File: src/rtl/clk_div_ctrl.sv
// Programmable clock divider / tick generator with start, stop and burst sequencing.
// Divisor updates are deferred to a period boundary so clkOut never glitches.
module clk_div_ctrl #(
    parameter int CNT_W       = 26,
    parameter int DEFAULT_DIV = 25000000,
    parameter int BURST_W     = 8
) (
    input  logic               clkIn,
    input  logic               rst,
    input  logic               cfg_valid,
    input  logic [CNT_W-1:0]   cfg_div,
    output logic               cfg_ready,
    input  logic               start,
    input  logic               stop,
    input  logic [BURST_W-1:0] burst_len,
    output logic               tick,
    output logic               clkOut,
    output logic               busy,
    output logic               done,
    output logic [CNT_W-1:0]   cur_div
);

    typedef enum logic {
        IDLE = 1'b0,
        RUN  = 1'b1
    } state_t;

    state_t             state;
    logic [CNT_W-1:0]   count;
    logic [CNT_W-1:0]   div_reg;
    logic [CNT_W-1:0]   pend_div;
    logic               pend_valid;
    logic [BURST_W-1:0] remaining;
    logic               continuous;
    logic               clk_q;
    logic               accept;

    assign cfg_ready = (state == IDLE) || !pend_valid;
    assign accept    = cfg_valid && cfg_ready;
    assign busy      = (state == RUN);
    assign cur_div   = div_reg;
    assign clkOut    = clk_q;

    always_ff @(posedge clkIn or posedge rst) begin
        if (rst) begin
            state      <= IDLE;
            count      <= '0;
            div_reg    <= CNT_W'(DEFAULT_DIV);
            pend_div   <= '0;
            pend_valid <= 1'b0;
            remaining  <= '0;
            continuous <= 1'b0;
            clk_q      <= 1'b0;
            tick       <= 1'b0;
            done       <= 1'b0;
        end else begin
            tick <= 1'b0;
            done <= 1'b0;
            case (state)
                IDLE: begin
                    count <= '0;
                    if (accept) begin
                        div_reg <= cfg_div;
                    end
                    if (start && !stop) begin
                        state      <= RUN;
                        remaining  <= burst_len;
                        continuous <= (burst_len == '0);
                    end
                end
                RUN: begin
                    // Stop outranks a coincident terminal count; any pending divisor is committed on the way out.
                    if (stop) begin
                        state      <= IDLE;
                        count      <= '0;
                        clk_q      <= 1'b0;
                        pend_valid <= 1'b0;
                        if (accept) begin
                            div_reg <= cfg_div;
                        end else if (pend_valid) begin
                            div_reg <= pend_div;
                        end
                    end else if (count == div_reg) begin
                        count <= '0;
                        tick  <= 1'b1;
                        clk_q <= ~clk_q;
                        if (accept) begin
                            div_reg <= cfg_div;
                        end else if (pend_valid) begin
                            div_reg    <= pend_div;
                            pend_valid <= 1'b0;
                        end
                        if (!continuous) begin
                            remaining <= remaining - BURST_W'(1);
                            if (remaining == BURST_W'(1)) begin
                                state <= IDLE;
                                done  <= 1'b1;
                            end
                        end
                    end else begin
                        count <= count + CNT_W'(1);
                        if (accept) begin
                            pend_div   <= cfg_div;
                            pend_valid <= 1'b1;
                        end
                    end
                end
                default: state <= IDLE;
            endcase
        end
    end

endmodule

File: config.mk
export PLATFORM = ihp-sg13g2
export DESIGN_NAME = clk_div_ctrl
export DESIGN_NICKNAME = d
export VERILOG_FILES = /design/src/rtl/clk_div_ctrl.sv
export SDC_FILE = /design/constraint.sdc
export NUM_CORES = 1
export LEC_CHECK = 0
export ABC_AREA = 0
export BUFFER_PORTS_ARGS = -buffer_cell sg13g2_buf_2
export CAP_MARGIN = 5
export CORE_UTILIZATION = 58
export DETAILED_ROUTE_END_ITERATION = 6
export PLACE_DENSITY = 0.86
export SYNTH_ARGS = -nofsm -noshare
export SYNTH_HDL_FRONTEND = slang
export SYNTH_SLANG_ARGS = --single-unit
export TNS_END_PERCENT = 5
File: constraint.sdc
create_clock -name clkIn -period 2.1 [get_ports clkIn]
set_input_delay 0.105 -clock clkIn [delete_from_list [all_inputs] [get_ports clkIn]]
set_output_delay 0.105 -clock clkIn [all_outputs]
set_load 0.05 [all_outputs]
# Word level (Yosys, flattened, before mapping)
# Index checks and enable logic that the tools add are counted.
dict set report word_totals {
  register_bits 92
  input_bits 39
  output_inout_bits 31
  word_cells 73
}
dict set report classes {
  n_addsub 2
  n_eq_ne 9
  mux 34
  n_bitwise 4
  n_reduce_logical 14
}
# operator n
set op_table {}
lappend op_table {{$mux 26} 7}
lappend op_table {{$pmux 26 s2} 2}
lappend op_table {{$mux 8} 4}
lappend op_table {{$add 26x1->26 const B} 1}
lappend op_table {{$eq 26x26->1} 1}
lappend op_table {{$mux 1} 19}
lappend op_table {{$pmux 8 s2} 1}
lappend op_table {{$eq 8x1->1 const B} 1}
lappend op_table {{$logic_not 8->1} 1}
lappend op_table {{$reduce_and 4->1} 2}
lappend op_table {{$sub 8x1->8 const B} 1}
lappend op_table {{$ne 2x2->1 const B} 3}
lappend op_table {{$reduce_and 2->1} 3}
lappend op_table {{$ne 2x1->1 const B} 2}
lappend op_table {{$not 1->1} 4}
lappend op_table {{$ne 3x2->1 const B} 1}
lappend op_table {{$ne 3x3->1 const B} 1}
lappend op_table {{$reduce_and 3->1} 1}
lappend op_table {{$reduce_bool 3->1} 1}
lappend op_table {{$logic_and 1x1->1} 2}
lappend op_table {{$logic_not 1->1} 2}
lappend op_table {{$pmux 1 s2} 1}
lappend op_table {{$reduce_bool 2->1} 1}
lappend op_table {{$logic_or 1x1->1} 1}

# Logic depth before layout (Yosys ltp)
# Gate-level depths: netlist of the first run.
dict set report depth {
  word_depth 7
  ltp_mapped 9
  ltp_nobuf 5
}

# Worst setup path before layout of the first run
# OpenSTA, ideal clock, no wires.
dict set report synth_path {
  kind {register to register}
  startpoint {reg state, in the netlist busy}
  endpoint {reg pend_div[0]}
  setup_time_ns 0.117
  t_arrival_ns 1.325
  required_ns 1.983
  setup_slack_ns 0.658
  path_stages_with_launch 9
  path_buffers 4
  synth_period_minus_slack_ns 1.442
  path_cell_list {dfrbpq_1 buf_1 buf_2 nand2_1 nand3_1 a21oi_2 buf_8 buf_16 mux2_1}
}
dict set report synth_via {
  elab_chain_len 4
}
# item line
set synth_lines {}
lappend synth_lines {{start: declaration} 28} ;# state_t state;
lappend synth_lines {{start signal: assignment} 46} ;# state <= IDLE;
lappend synth_lines {{start signal: assignment} 66} ;# state <= RUN;
lappend synth_lines {{start signal: assignment} 74} ;# state <= IDLE;
lappend synth_lines {{$not 1->1} -}
lappend synth_lines {{$logic_or 1x1->1} 38} ;# assign cfg_ready = (state == IDLE) || !pend_valid;
lappend synth_lines {{via cfg_ready} 12} ;# output logic cfg_ready,
lappend synth_lines {{$logic_and 1x1->1} 39} ;# assign accept = cfg_valid && cfg_ready;
lappend synth_lines {{$reduce_and 4->1 (no source line)} -}
lappend synth_lines {{end signal: assignment} 103} ;# pend_div <= cfg_div;
lappend synth_lines {{end: declaration} 31} ;# logic [CNT_W-1:0] pend_div;
# The timed path passes the listed nets, and every way through them passes these cells.
# A chain may end at the register's enable or synchronous reset.

# Final worst setup path of the first run
dict set report layout_path {
  startpoint {reg count[21]}
  endpoint {reg div_reg[16], in the netlist cur_div[16]}
}
dict set report layout_via {
  elab_chain_len 3
}
# item line
set layout_lines {}
lappend layout_lines {{start: declaration} 29} ;# logic [CNT_W-1:0] count;
lappend layout_lines {{start signal: assignment} 101} ;# count <= count + CNT_W'(1);
lappend layout_lines {{$eq 26x26->1} 83} ;# end else if (count == div_reg) begin
lappend layout_lines {{$ne 3x2->1 (no source line)} -}
lappend layout_lines {{$reduce_and 2->1 (no source line)} -}
lappend layout_lines {{end signal: assignment} 81} ;# div_reg <= pend_div;
lappend layout_lines {{end signal: assignment} 88} ;# div_reg <= cfg_div;
lappend layout_lines {{end signal: assignment} 90} ;# div_reg <= pend_div;
lappend layout_lines {{end: declaration} 30} ;# logic [CNT_W-1:0] div_reg;
# No other way between the ends.

==> flow_metrics.env, run 1 <==
export IMPL_drv_slew=0
export IMPL_metal2_length_um=9400
export IMPL_fin_tns_setup_ns=0
export IMPL_multiInputGateArea_sq_mm=0.003879
export IMPL_crit_arrival_ns=2.02
export IMPL_clkSlewWorstSetupHoldPaths_ns=0.03
export IMPL_synth_top_area_share_pct=49.73
export IMPL_gp_congestion=0.5186
export IMPL_highest_layer="Metal4"
export IMPL_maxCapViolations=0
export IMPL_min_path_cells=4
export IMPL_ant_nets=0
export IMPL_dr_wl_metal3_um=7137
export IMPL_cts_sinks=92
export IMPL_grt_pass1_wl_um=27080
export IMPL_cts_made_buffers=17
export IMPL_die_w_um=160
export IMPL_dp_hpwl_um=12420
export IMPL_initial_core_util_pct=60.27
export IMPL_violations="max-fanout violations"
export IMPL_grt_pass1_vias=3987
export IMPL_cts_path_max_buffers=2
export IMPL_dr_wl_metal4_um=537
export IMPL_holdCritStartpoint="burst_len[0]"
export IMPL_nNetsFinal=628
export IMPL_drtIter0Drc=291
export IMPL_core_sq_mm=0.01504
export IMPL_portBuffers=69
export IMPL_overflow=0
export IMPL_cts_htree_levels=4
export IMPL_start_kind="flop"
export IMPL_synth_ff_type="dfrbpq_1"
export IMPL_skew_ns=0.009607
export IMPL_synth_seq_cells=92
export IMPL_area_delta_synth_final_pct=14.39
export IMPL_synth_area_leaders="dfrbpq_1, mux2_1, xnor2_1, xor2_1, nor2_1"
export IMPL_hold_violations=0
export IMPL_setup_viol=0
export IMPL_cts_tree="built"
export IMPL_wl_per_cell_um=28.89
export IMPL_ys_warn_count=1
export IMPL_powerDensity_mw_per_mm2=495.1
export IMPL_viasPerCell=6.550
export IMPL_ys_seq_area_share_pct=49.73
export IMPL_tightest_slew_ns=0.5022
export IMPL_synthTopCellsByCount="dfrbpq_1, mux2_1, nor2_1"
export IMPL_yosys_cell_count_top_type="dfrbpq_1"
export IMPL_min_period_ns=1.808
export IMPL_ff_latch_area_sq_mm=0.004507
export IMPL_grt_setup_unrepaired="no"
export IMPL_syn_area_per_cell_sq_um=19.66
export IMPL_syn_inst=461
export IMPL_first_pass_iters=4
export IMPL_end_kind="flop"
export IMPL_required_ns=2.31
export IMPL_dieArea_sq_mm=0.02560
export IMPL_slowest_delay_ns=0.36
export IMPL_dieHeight_um=160
export IMPL_r2r_start="count[21]"
export IMPL_run_status="complete, but fails checks"
export IMPL_clockRootBuffer="buf_4"
export IMPL_fin_crit_sh_pct=86.09
export IMPL_r2r_slack_ns=0.29
export IMPL_netlist_top_cell_by_area="dfrbpq_1"
export IMPL_antenna_found_initial=0
export IMPL_syn_area_sq_mm=0.009063
export IMPL_synth_cell_types=35
export IMPL_path_common_cell="buf_1"
export IMPL_slowest_stage="o21ai_1"
export IMPL_p_leak_nw=370.0
export IMPL_crit_chain="xnor2_1 -> nor4_2 -> nand3_1 -> buf_1 -> o21ai_1 -> buf_1 -> mux2_1"
export IMPL_drv_fanout=1
export IMPL_relSlewSlack_pct=79.97
export IMPL_vias=3871
export IMPL_taps=0
export IMPL_worst_setup_path_type="reg2reg"
export IMPL_num_antenna_cells=0
export IMPL_grt_max_degree=17
export IMPL_syn_num_nets=500
export IMPL_rows=32
export IMPL_grt_util_all_layers_pct=9.178
export IMPL_cp_max_fo=8
export IMPL_fillers=660
export IMPL_peakVddDrop_mv=5.106
export IMPL_post_route_drc_count=0
export IMPL_hold_path_class="in2reg"
export IMPL_p_total_mw=5.133
export IMPL_clk_latency_ns=0.34
export IMPL_r2r_cells=7
export IMPL_reg2reg_to="cur_div[16]"
export IMPL_holdPathEnd="continuous"
export IMPL_drive_above_1_share_pct=17.26
export IMPL_fmax_ghz=0.5531
export IMPL_ios=70
export IMPL_drt_total_wl_um=17080
-- worst max path at each step --
| stage | slack, ns | startpoint | to |
|---|---|---|---|
| after global placement | 0.37 | count[13] | cur_div[17] |
| after global routing | 0.16 | count[13] | cur_div[17] |
| final | 0.29 | count[21] | cur_div[16] |
| after CTS | 0.31 | count[0] | cur_div[16] |
| after detailed placement | 0.33 | count[0] | cur_div[16] |
| after floorplan | 0.20 | rst | busy |
-- cell type report --
type / instances / share of cell area [%]
clock buffers: 17 / 3.780
clock inverters: 4 / 0.2100
inverters: 22 / 1.155
multi-input cells: 314 / 37.42
flip-flops and latches: 92 / 43.47
repair buffers: 142 / 13.97
-- timing repair --
| item | in CTS | in global routing |
|---|---|---|
| resized for setup | 0 | 0 |
| setup buffers | 0 | 0 |
| hold buffers | 32 | 0 |
| hold endpoints to repair | 32 | 0 |
-- layer usage --
layer,vias to the layer above,track usage (%)
Metal2,1828,24.71
Metal3,111,13.37
Metal1,1932,-
Metal5,-,0
Metal4,0,0
-- worst max-delay path, delay by kind of cell, from the launching register on --
kind,cells,cell delay [ns]
DFF,1,0.22
buffers and inverters,2,0.44
xor gates and xnor gates,1,0.17
AOI/OAI and AO/OA,1,0.36
muxes,1,0.21
and+or+nand+nor,2,0.29
-- cells by family (layout without fill, tap and decap cells) --
family          Yosys count  count (layout)  synth area share, %
simple gates            157             157                16.84
flops                    92              92                49.73
mux                      66              66                13.33
xor+xnor                 51              51                8.168
buf+inv                  55             185                7.468
compound gates           40              40                4.463
-- cells in the final DEF, fill, tap and decap left out, drive strengths merged --
cell type and n:
and4 6, dfrbpq 92, or4 1, xnor2 30, or2 3, nand4 10
a22oi 3, o21ai 25, inv 26, a21oi 6, mux2 66, buf 127
nand2 11, and3 4, nor2b 1, xor2 21, nor4 23, nor3 17
and2 7, a221oi 5, nand3 18, a21o 1, dlygate4sd3 32, or3 1
nor2 40, nand2b 14, nand3b 1
-- registers in the layout (all words and copies together), names as in the netlist --
signal and flops:
remaining 8, done 1, pend_valid 1, cur_div 26, tick 1, continuous 1, clkOut 1, busy 1
count 26, pend_div 26
-- where the power goes --
| part | switching, mW | internal, mW | total [mW] |
|---|---|---|---|
| combinational | 0.598 | 0.465 | 1.06 |
| sequential | 0.206 | 2.84 | 3.05 |
| clock | 0.439 | 0.580 | 1.02 |
| total | 1.24 | 3.89 | 5.13 |
-- metrics by stage --
stage	area, sq um	hold WS (ns)	setup slack [ns]	utilization [%]	std cells
after floorplan	9063	0.2302	0.1989	-	461
after global placement	9431	0.3006	0.3653	62.72	538
after detailed placement	9431	0.3053	0.3250	62.72	538
after CTS	10370	0.005760	0.3054	68.94	591
after global routing	10370	0.02578	0.1639	68.94	591
final	10370	0.02874	0.2920	68.94	591
No activity file was read; power rests on OpenSTA's default activity.
==> inputs of run 2 (changes only) <==
--- a/config.mk
+++ b/config.mk
@@ -8,9 +8,11 @@
 export ABC_AREA = 0
 export BUFFER_PORTS_ARGS = -buffer_cell sg13g2_buf_2
 export CAP_MARGIN = 5
-export CORE_UTILIZATION = 58
+export CORE_UTILIZATION = 59
+export CTS_BUF_LIST = sg13g2_buf_8
 export DETAILED_ROUTE_END_ITERATION = 6
-export PLACE_DENSITY = 0.86
+export GPL_TIMING_DRIVEN = 0
+export PLACE_DENSITY = 0.87
 export SYNTH_ARGS = -nofsm -noshare
 export SYNTH_HDL_FRONTEND = slang
 export SYNTH_SLANG_ARGS = --single-unit
==> flow_metrics.env, run 2 (same netlist as run 1, synthesis figures left out) <==
export IMPL_end_kind="flop"
export IMPL_r2r_slack_ns=0.21
export IMPL_dieArea_sq_mm=0.02526
export IMPL_violations="max-fanout violations"
export IMPL_cts_setup_buffers=0
export IMPL_grt_pass1_vias=3966
export IMPL_grt_pass1_wl_um=26590
export IMPL_cp_top_family="buffers and inverters"
export IMPL_r2r_start="count[16]"
export IMPL_taps=0
export IMPL_crit_start="count[16]"
export IMPL_hold_path_class="in2reg"
export IMPL_dieHeight_um=158.9
export IMPL_cts_tree="built"
export IMPL_reg2reg_to="pend_div[14]"
export IMPL_hold_violations=0
export IMPL_cp_max_fo=8
export IMPL_grt_max_degree=17
export IMPL_die_w_um=158.9
export IMPL_gp_congestion=0.5053
export IMPL_dp_hpwl_um=13040
export IMPL_nNetsFinal=620
export IMPL_vias=3795
export IMPL_cts_sinks=92
export IMPL_p_total_mw=5.139
export IMPL_antenna_found_initial=0
export IMPL_peakVddDrop_mv=7.900
export IMPL_grt_util_metal4_pct=0.2318
export IMPL_cts_path_max_buffers=2
export IMPL_skew_ns=0.004380
export IMPL_wl_per_cell_um=28.61
export IMPL_initial_core_util_pct=60.74
export IMPL_clk_latency_ns=0.23
export IMPL_gr_usage_metal2_pct=23.75
export IMPL_use_metal3_pct=13.67
export IMPL_grt_setup_unrepaired="no"
export IMPL_start_kind="flop"
export IMPL_worst_setup_path_type="reg2reg"
export IMPL_post_route_drc_count=0
export IMPL_setup_viol=0
export IMPL_overflow=0
export IMPL_viasPerCell=6.509
export IMPL_critical_path_cell_count=12
export IMPL_grt_busiest_layer="Metal2"
export IMPL_min_period_ns=1.886
export IMPL_drive_above_1_share_pct=21.27
export IMPL_crit_chain="buf_4 -> buf_1 -> xnor2_1 -> nor4_2 -> and4_1 -> buf_8 -> buf_2 -> a21oi_2 -> buf_8 -> buf_16 -> buf_1 -> mux2_1"
export IMPL_run_status="complete, but fails checks"
export IMPL_drv_slew=0
export IMPL_clockRootBuffer="buf_8"
export IMPL_area_delta_synth_final_pct=14.17
export IMPL_fin_crit_sh_pct=89.81
export IMPL_num_antenna_cells=0
export IMPL_slowest_delay_ns=0.22
export IMPL_final_common_cell="dfrbpq_1"
export IMPL_holdBufCountCts=0
export IMPL_ant_nets=0
export IMPL_cts_made_buffers=17
export IMPL_relSlewSlack_pct=90.20
export IMPL_critPathCapture="pend_div[14]"
export IMPL_crit_arrival_ns=1.99
export IMPL_r2r_cells=12
export IMPL_first_pass_iters=4
export IMPL_clkSlewWorstSetupHoldPaths_ns=0.03
export IMPL_ios=70
export IMPL_required_ns=2.20
export IMPL_rows=32
export IMPL_fin_tns_setup_ns=0
export IMPL_fmax_ghz=0.5302
export IMPL_grt_util_all_layers_pct=9.098
export IMPL_cts_htree_levels=4
export IMPL_crit_buf_inv=7
export IMPL_tightest_slew_ns=0.2458
export IMPL_slowest_stage="and4_1"
export IMPL_core_sq_mm=0.01492
export IMPL_final_cell_mix="dfrbpq_1, buf_2, mux2_1"
export IMPL_p_leak_nw=364.9
export IMPL_powerDensity_mw_per_mm2=496.6
export IMPL_drv_fanout=1
export IMPL_portBuffers=69
export IMPL_drtIter0Drc=287
export IMPL_maxCapViolations=0
export IMPL_drt_total_wl_um=16680
==> run 2: cell count changes in the layout (fill, tap and decap cells not counted) <==
| cell | delta |
|---|---|
| buf_1 | +2 |
| buf_16 | +4 |
| buf_2 | +5 |
| buf_4 | +5 |
| buf_8 | +8 |
| dlygate4sd3_1 | -32 |
==> run 2: timing repair <==
item,CTS,global route
setup endpoints to repair,0,15
endpoints found under the hold margin,0,0
gates resized for setup,0,2
==> run 2: metrics by stage <==
stage               instance area, sq um  std cells  util, %  setup slack, ns  hold WS [ns]
global route                       10350        583    69.35          0.06299       0.05144
CTS                                10340        583    69.32           0.1165       0.06363
floorplan                           9063        461        -           0.1989        0.2302
detailed placement                  9921        562    66.49           0.1366        0.3052
global placement                    9689        530    64.93          -0.3647        0.2992
finish                             10350        583    69.35           0.2140       0.07834
==> run 2: worst register-to-register path, stage delays in order (launching register included) <==
cell and delay (ns):
dfrbpq_1 0.17, buf_4 0.09, buf_1 0.15, xnor2_1 0.11, nor4_2 0.16, and4_1 0.22
buf_8 0.08, buf_2 0.12, a21oi_2 0.10, buf_8 0.12, buf_16 0.08, buf_1 0.17
mux2_1 0.19
==> run 2: worst min path at each step <==
stage	startpoint	cells past startpoint	to
after floorplan	cfg_valid	2	pend_valid
after global placement	pend_valid	2	pend_valid
after detailed placement	cfg_div[20]	2	pend_div[20]
after CTS	cfg_div[24]	2	pend_div[24]
after global routing	cfg_div[0]	2	pend_div[0]
final	cfg_div[15]	2	pend_div[15]
==> run 2: cell type report <==
type | instances | area [sq um]
Buffer | 33 | 557.0
Clock buffer | 17 | 401.0
Clock inverter | 4 | 21.77
Fill cell | 649 | 4574
Inverter | 22 | 119.8
Multi-Input combinational cell | 314 | 3879
Sequential cell | 92 | 4507
Timing Repair Buffer | 101 | 861.8
==> run 2: report_power, final <==
| part | internal (mW) | switching [mW] |
|---|---|---|
| sequential | 2.85 | 0.195 |
| clock | 0.595 | 0.433 |
| combinational | 0.473 | 0.596 |
| total | 3.91 | 1.22 |
==> run 2: per-layer routing <==
metal | vias to the layer above | wire, um | part of all wire (%)
Metal2 | 1740 | 8719 | 52
Metal4 | 5 | 827 | 5.0
Metal5 | - | 68 | 0.41
Metal1 | 1923 | - | -
Metal3 | 127 | 7065 | 42
==> inputs of run 3 (changes only) <==
==> constraint.sdc (replaced) <==
create_clock -name clkIn -period 1.9 [get_ports clkIn]
set_input_delay 0.095 -clock clkIn [delete_from_list [all_inputs] [get_ports clkIn]]
set_output_delay 0.095 -clock clkIn [all_outputs]
set_load 0.05 [all_outputs]
==> flow_metrics.env, run 3 (same netlist as run 1, synthesis figures left out) <==
export IMPL_dp_hpwl_um=13040
export IMPL_crit_start="count[16]"
export IMPL_clockRootBuffer="buf_8"
export IMPL_clk_latency_ns=0.23
export IMPL_peakVddDrop_mv=8.743
export IMPL_final_common_cell="dfrbpq_1"
export IMPL_core_sq_mm=0.01492
export IMPL_cts_htree_levels=4
export IMPL_drive_above_1_share_pct=21.96
export IMPL_taps=0
export IMPL_ant_nets=0
export IMPL_placed_cells=562
export IMPL_fin_tns_setup_ns=0
export IMPL_fin_cells=583
export IMPL_required_ns=2.01
export IMPL_start_kind="flop"
export IMPL_wl_per_cell_um=28.71
export IMPL_dieArea_sq_mm=0.02526
export IMPL_worst_setup_path_type="reg2reg"
export IMPL_cts_made_buffers=17
export IMPL_powerDensity_mw_per_mm2=548.3
export IMPL_cts_path_max_buffers=2
export IMPL_clkSlewWorstSetupHoldPaths_ns=0.03
export IMPL_initial_core_util_pct=60.74
export IMPL_relSlewSlack_pct=90.20
export IMPL_grt_max_degree=17
export IMPL_vias=3814
export IMPL_end_kind="flop"
export IMPL_setup_viol=0
export IMPL_dr_wl_metal4_um=884
export IMPL_r2r_start="count[16]"
export IMPL_holdCritStartpoint="cfg_div[15]"
export IMPL_run_status="complete, but fails checks"
export IMPL_hold_path_class="in2reg"
export IMPL_final_area_sq_mm=0.01037
export IMPL_viasPerCell=6.542
export IMPL_slowest_delay_ns=0.22
export IMPL_maxCapViolations=0
export IMPL_p_leak_nw=364.8
export IMPL_antenna_found_initial=0
export IMPL_overflow=0
export IMPL_grt_pass1_wl_um=26590
export IMPL_fin_ws_ns=0.1357
export IMPL_metal2_length_um=8663
export IMPL_grt_setup_unrepaired="no"
export IMPL_hold_violations=0
export IMPL_area_delta_synth_final_pct=14.37
export IMPL_post_route_drc_count=0
export IMPL_num_antenna_cells=0
export IMPL_min_period_ns=1.764
export IMPL_crit_arrival_ns=1.87
export IMPL_timing_hold_ws_ns=0.06742
export IMPL_grt_util_all_layers_pct=9.098
export IMPL_slowest_stage="and4_1"
export IMPL_first_pass_iters=4
export IMPL_die_w_um=158.9
export IMPL_dieHeight_um=158.9
export IMPL_violations="max-fanout violations"
export IMPL_nNetsFinal=620
export IMPL_cts_tree="built"
export IMPL_pre_cts_slack_ns=-0.06342
export IMPL_gp_congestion=0.5053
export IMPL_final_cell_mix="dfrbpq_1, buf_2, mux2_1"
export IMPL_skew_ns=0.003734
export IMPL_dr_wl_metal3_um=7163
export IMPL_cts_sinks=92
export IMPL_crit_chain="buf_4 -> buf_2 -> xnor2_1 -> nor4_2 -> and4_1 -> buf_8 -> buf_2 -> a21oi_2 -> buf_8 -> buf_16 -> buf_4 -> mux2_1"
export IMPL_fmax_ghz=0.5668
export IMPL_portBuffers=69
export IMPL_drv_fanout=1
export IMPL_cp_max_fo=8
export IMPL_drv_slew=0
export IMPL_tightest_slew_ns=0.2458
export IMPL_drtIter0Drc=300
export IMPL_fin_crit_sh_pct=92.86
export IMPL_ios=70
export IMPL_rows=32
export IMPL_placed_cell_area_sq_mm=0.009921
export IMPL_grt_pass1_vias=3966
export IMPL_drt_total_wl_um=16740
-- run 3: cell types whose count changed in the layout (fill, tap and decap cells not counted) --
| cell | change |
|---|---|
| buf_1 | -4 |
| buf_2 | +2 |
| buf_4 | +2 |
-- run 3: area by class of cell --
type | instances | area, sq um
repair buffers | 101 | 880.0
multi-input cells | 314 | 3879
plain buffers | 33 | 557.0
inverters | 22 | 119.8
clock inverters | 4 | 21.77
fillers | 647 | 4556
flip-flops and latches | 92 | 4507
clock buffers | 17 | 401.0
-- run 3: timing repair --
item,in CTS,in global routing
setup buffers,0,0
setup endpoints to repair,16,32
pin swaps,0,2
resized for setup,3,5
hold buffers,0,0
gates cloned,0,0
-- run 3: stage by stage --
step,util [%],total power [mW]
finish,69.47,5.684
global route,69.47,5.889
CTS,69.36,5.698
detailed placement,66.49,4.562
global placement,64.93,4.508
floorplan,-,4.199
-- run 3: layer usage --
layer   share of wire, %  global-route usage, %
Metal2                52                  23.75
Metal3                43                  13.67
Metal4               5.3                 0.2318
Metal5              0.17                      0
-- run 3: path summary, 6_finish.rpt --
path | to | slack [ns] | cells after the start
worst max-delay path | pend_div[14] | 0.14 | 12
worst min-delay path | pend_div[15] | 0.07 | 2
worst max register to register | pend_div[14] | 0.14 | 12
worst min register to register | pend_div[0] | 0.32 | 1
max in group asynchronous | pend_div[1] | 0.94 | 6
min in group asynchronous | count[14] | 0.28 | 3
-- run 3: worst max-delay path, delay by kind of cell (launching register included) --
| family | cells | cell delay, ns |
|---|---|---|
| muxes | 1 | 0.15 |
| buffers and inverters | 7 | 0.68 |
| and+or+nand+nor | 2 | 0.42 |
| xor gates and xnor gates | 1 | 0.12 |
| AOI/OAI and AO/OA | 1 | 0.10 |
| DFF | 1 | 0.17 |
-- run 3: report_power, final --
part	total [mW]	switching, mW	internal (mW)
logic	1.18	0.658	0.525
clock network	1.14	0.480	0.658
registers	3.36	0.216	3.15
total	5.68	1.35	4.33
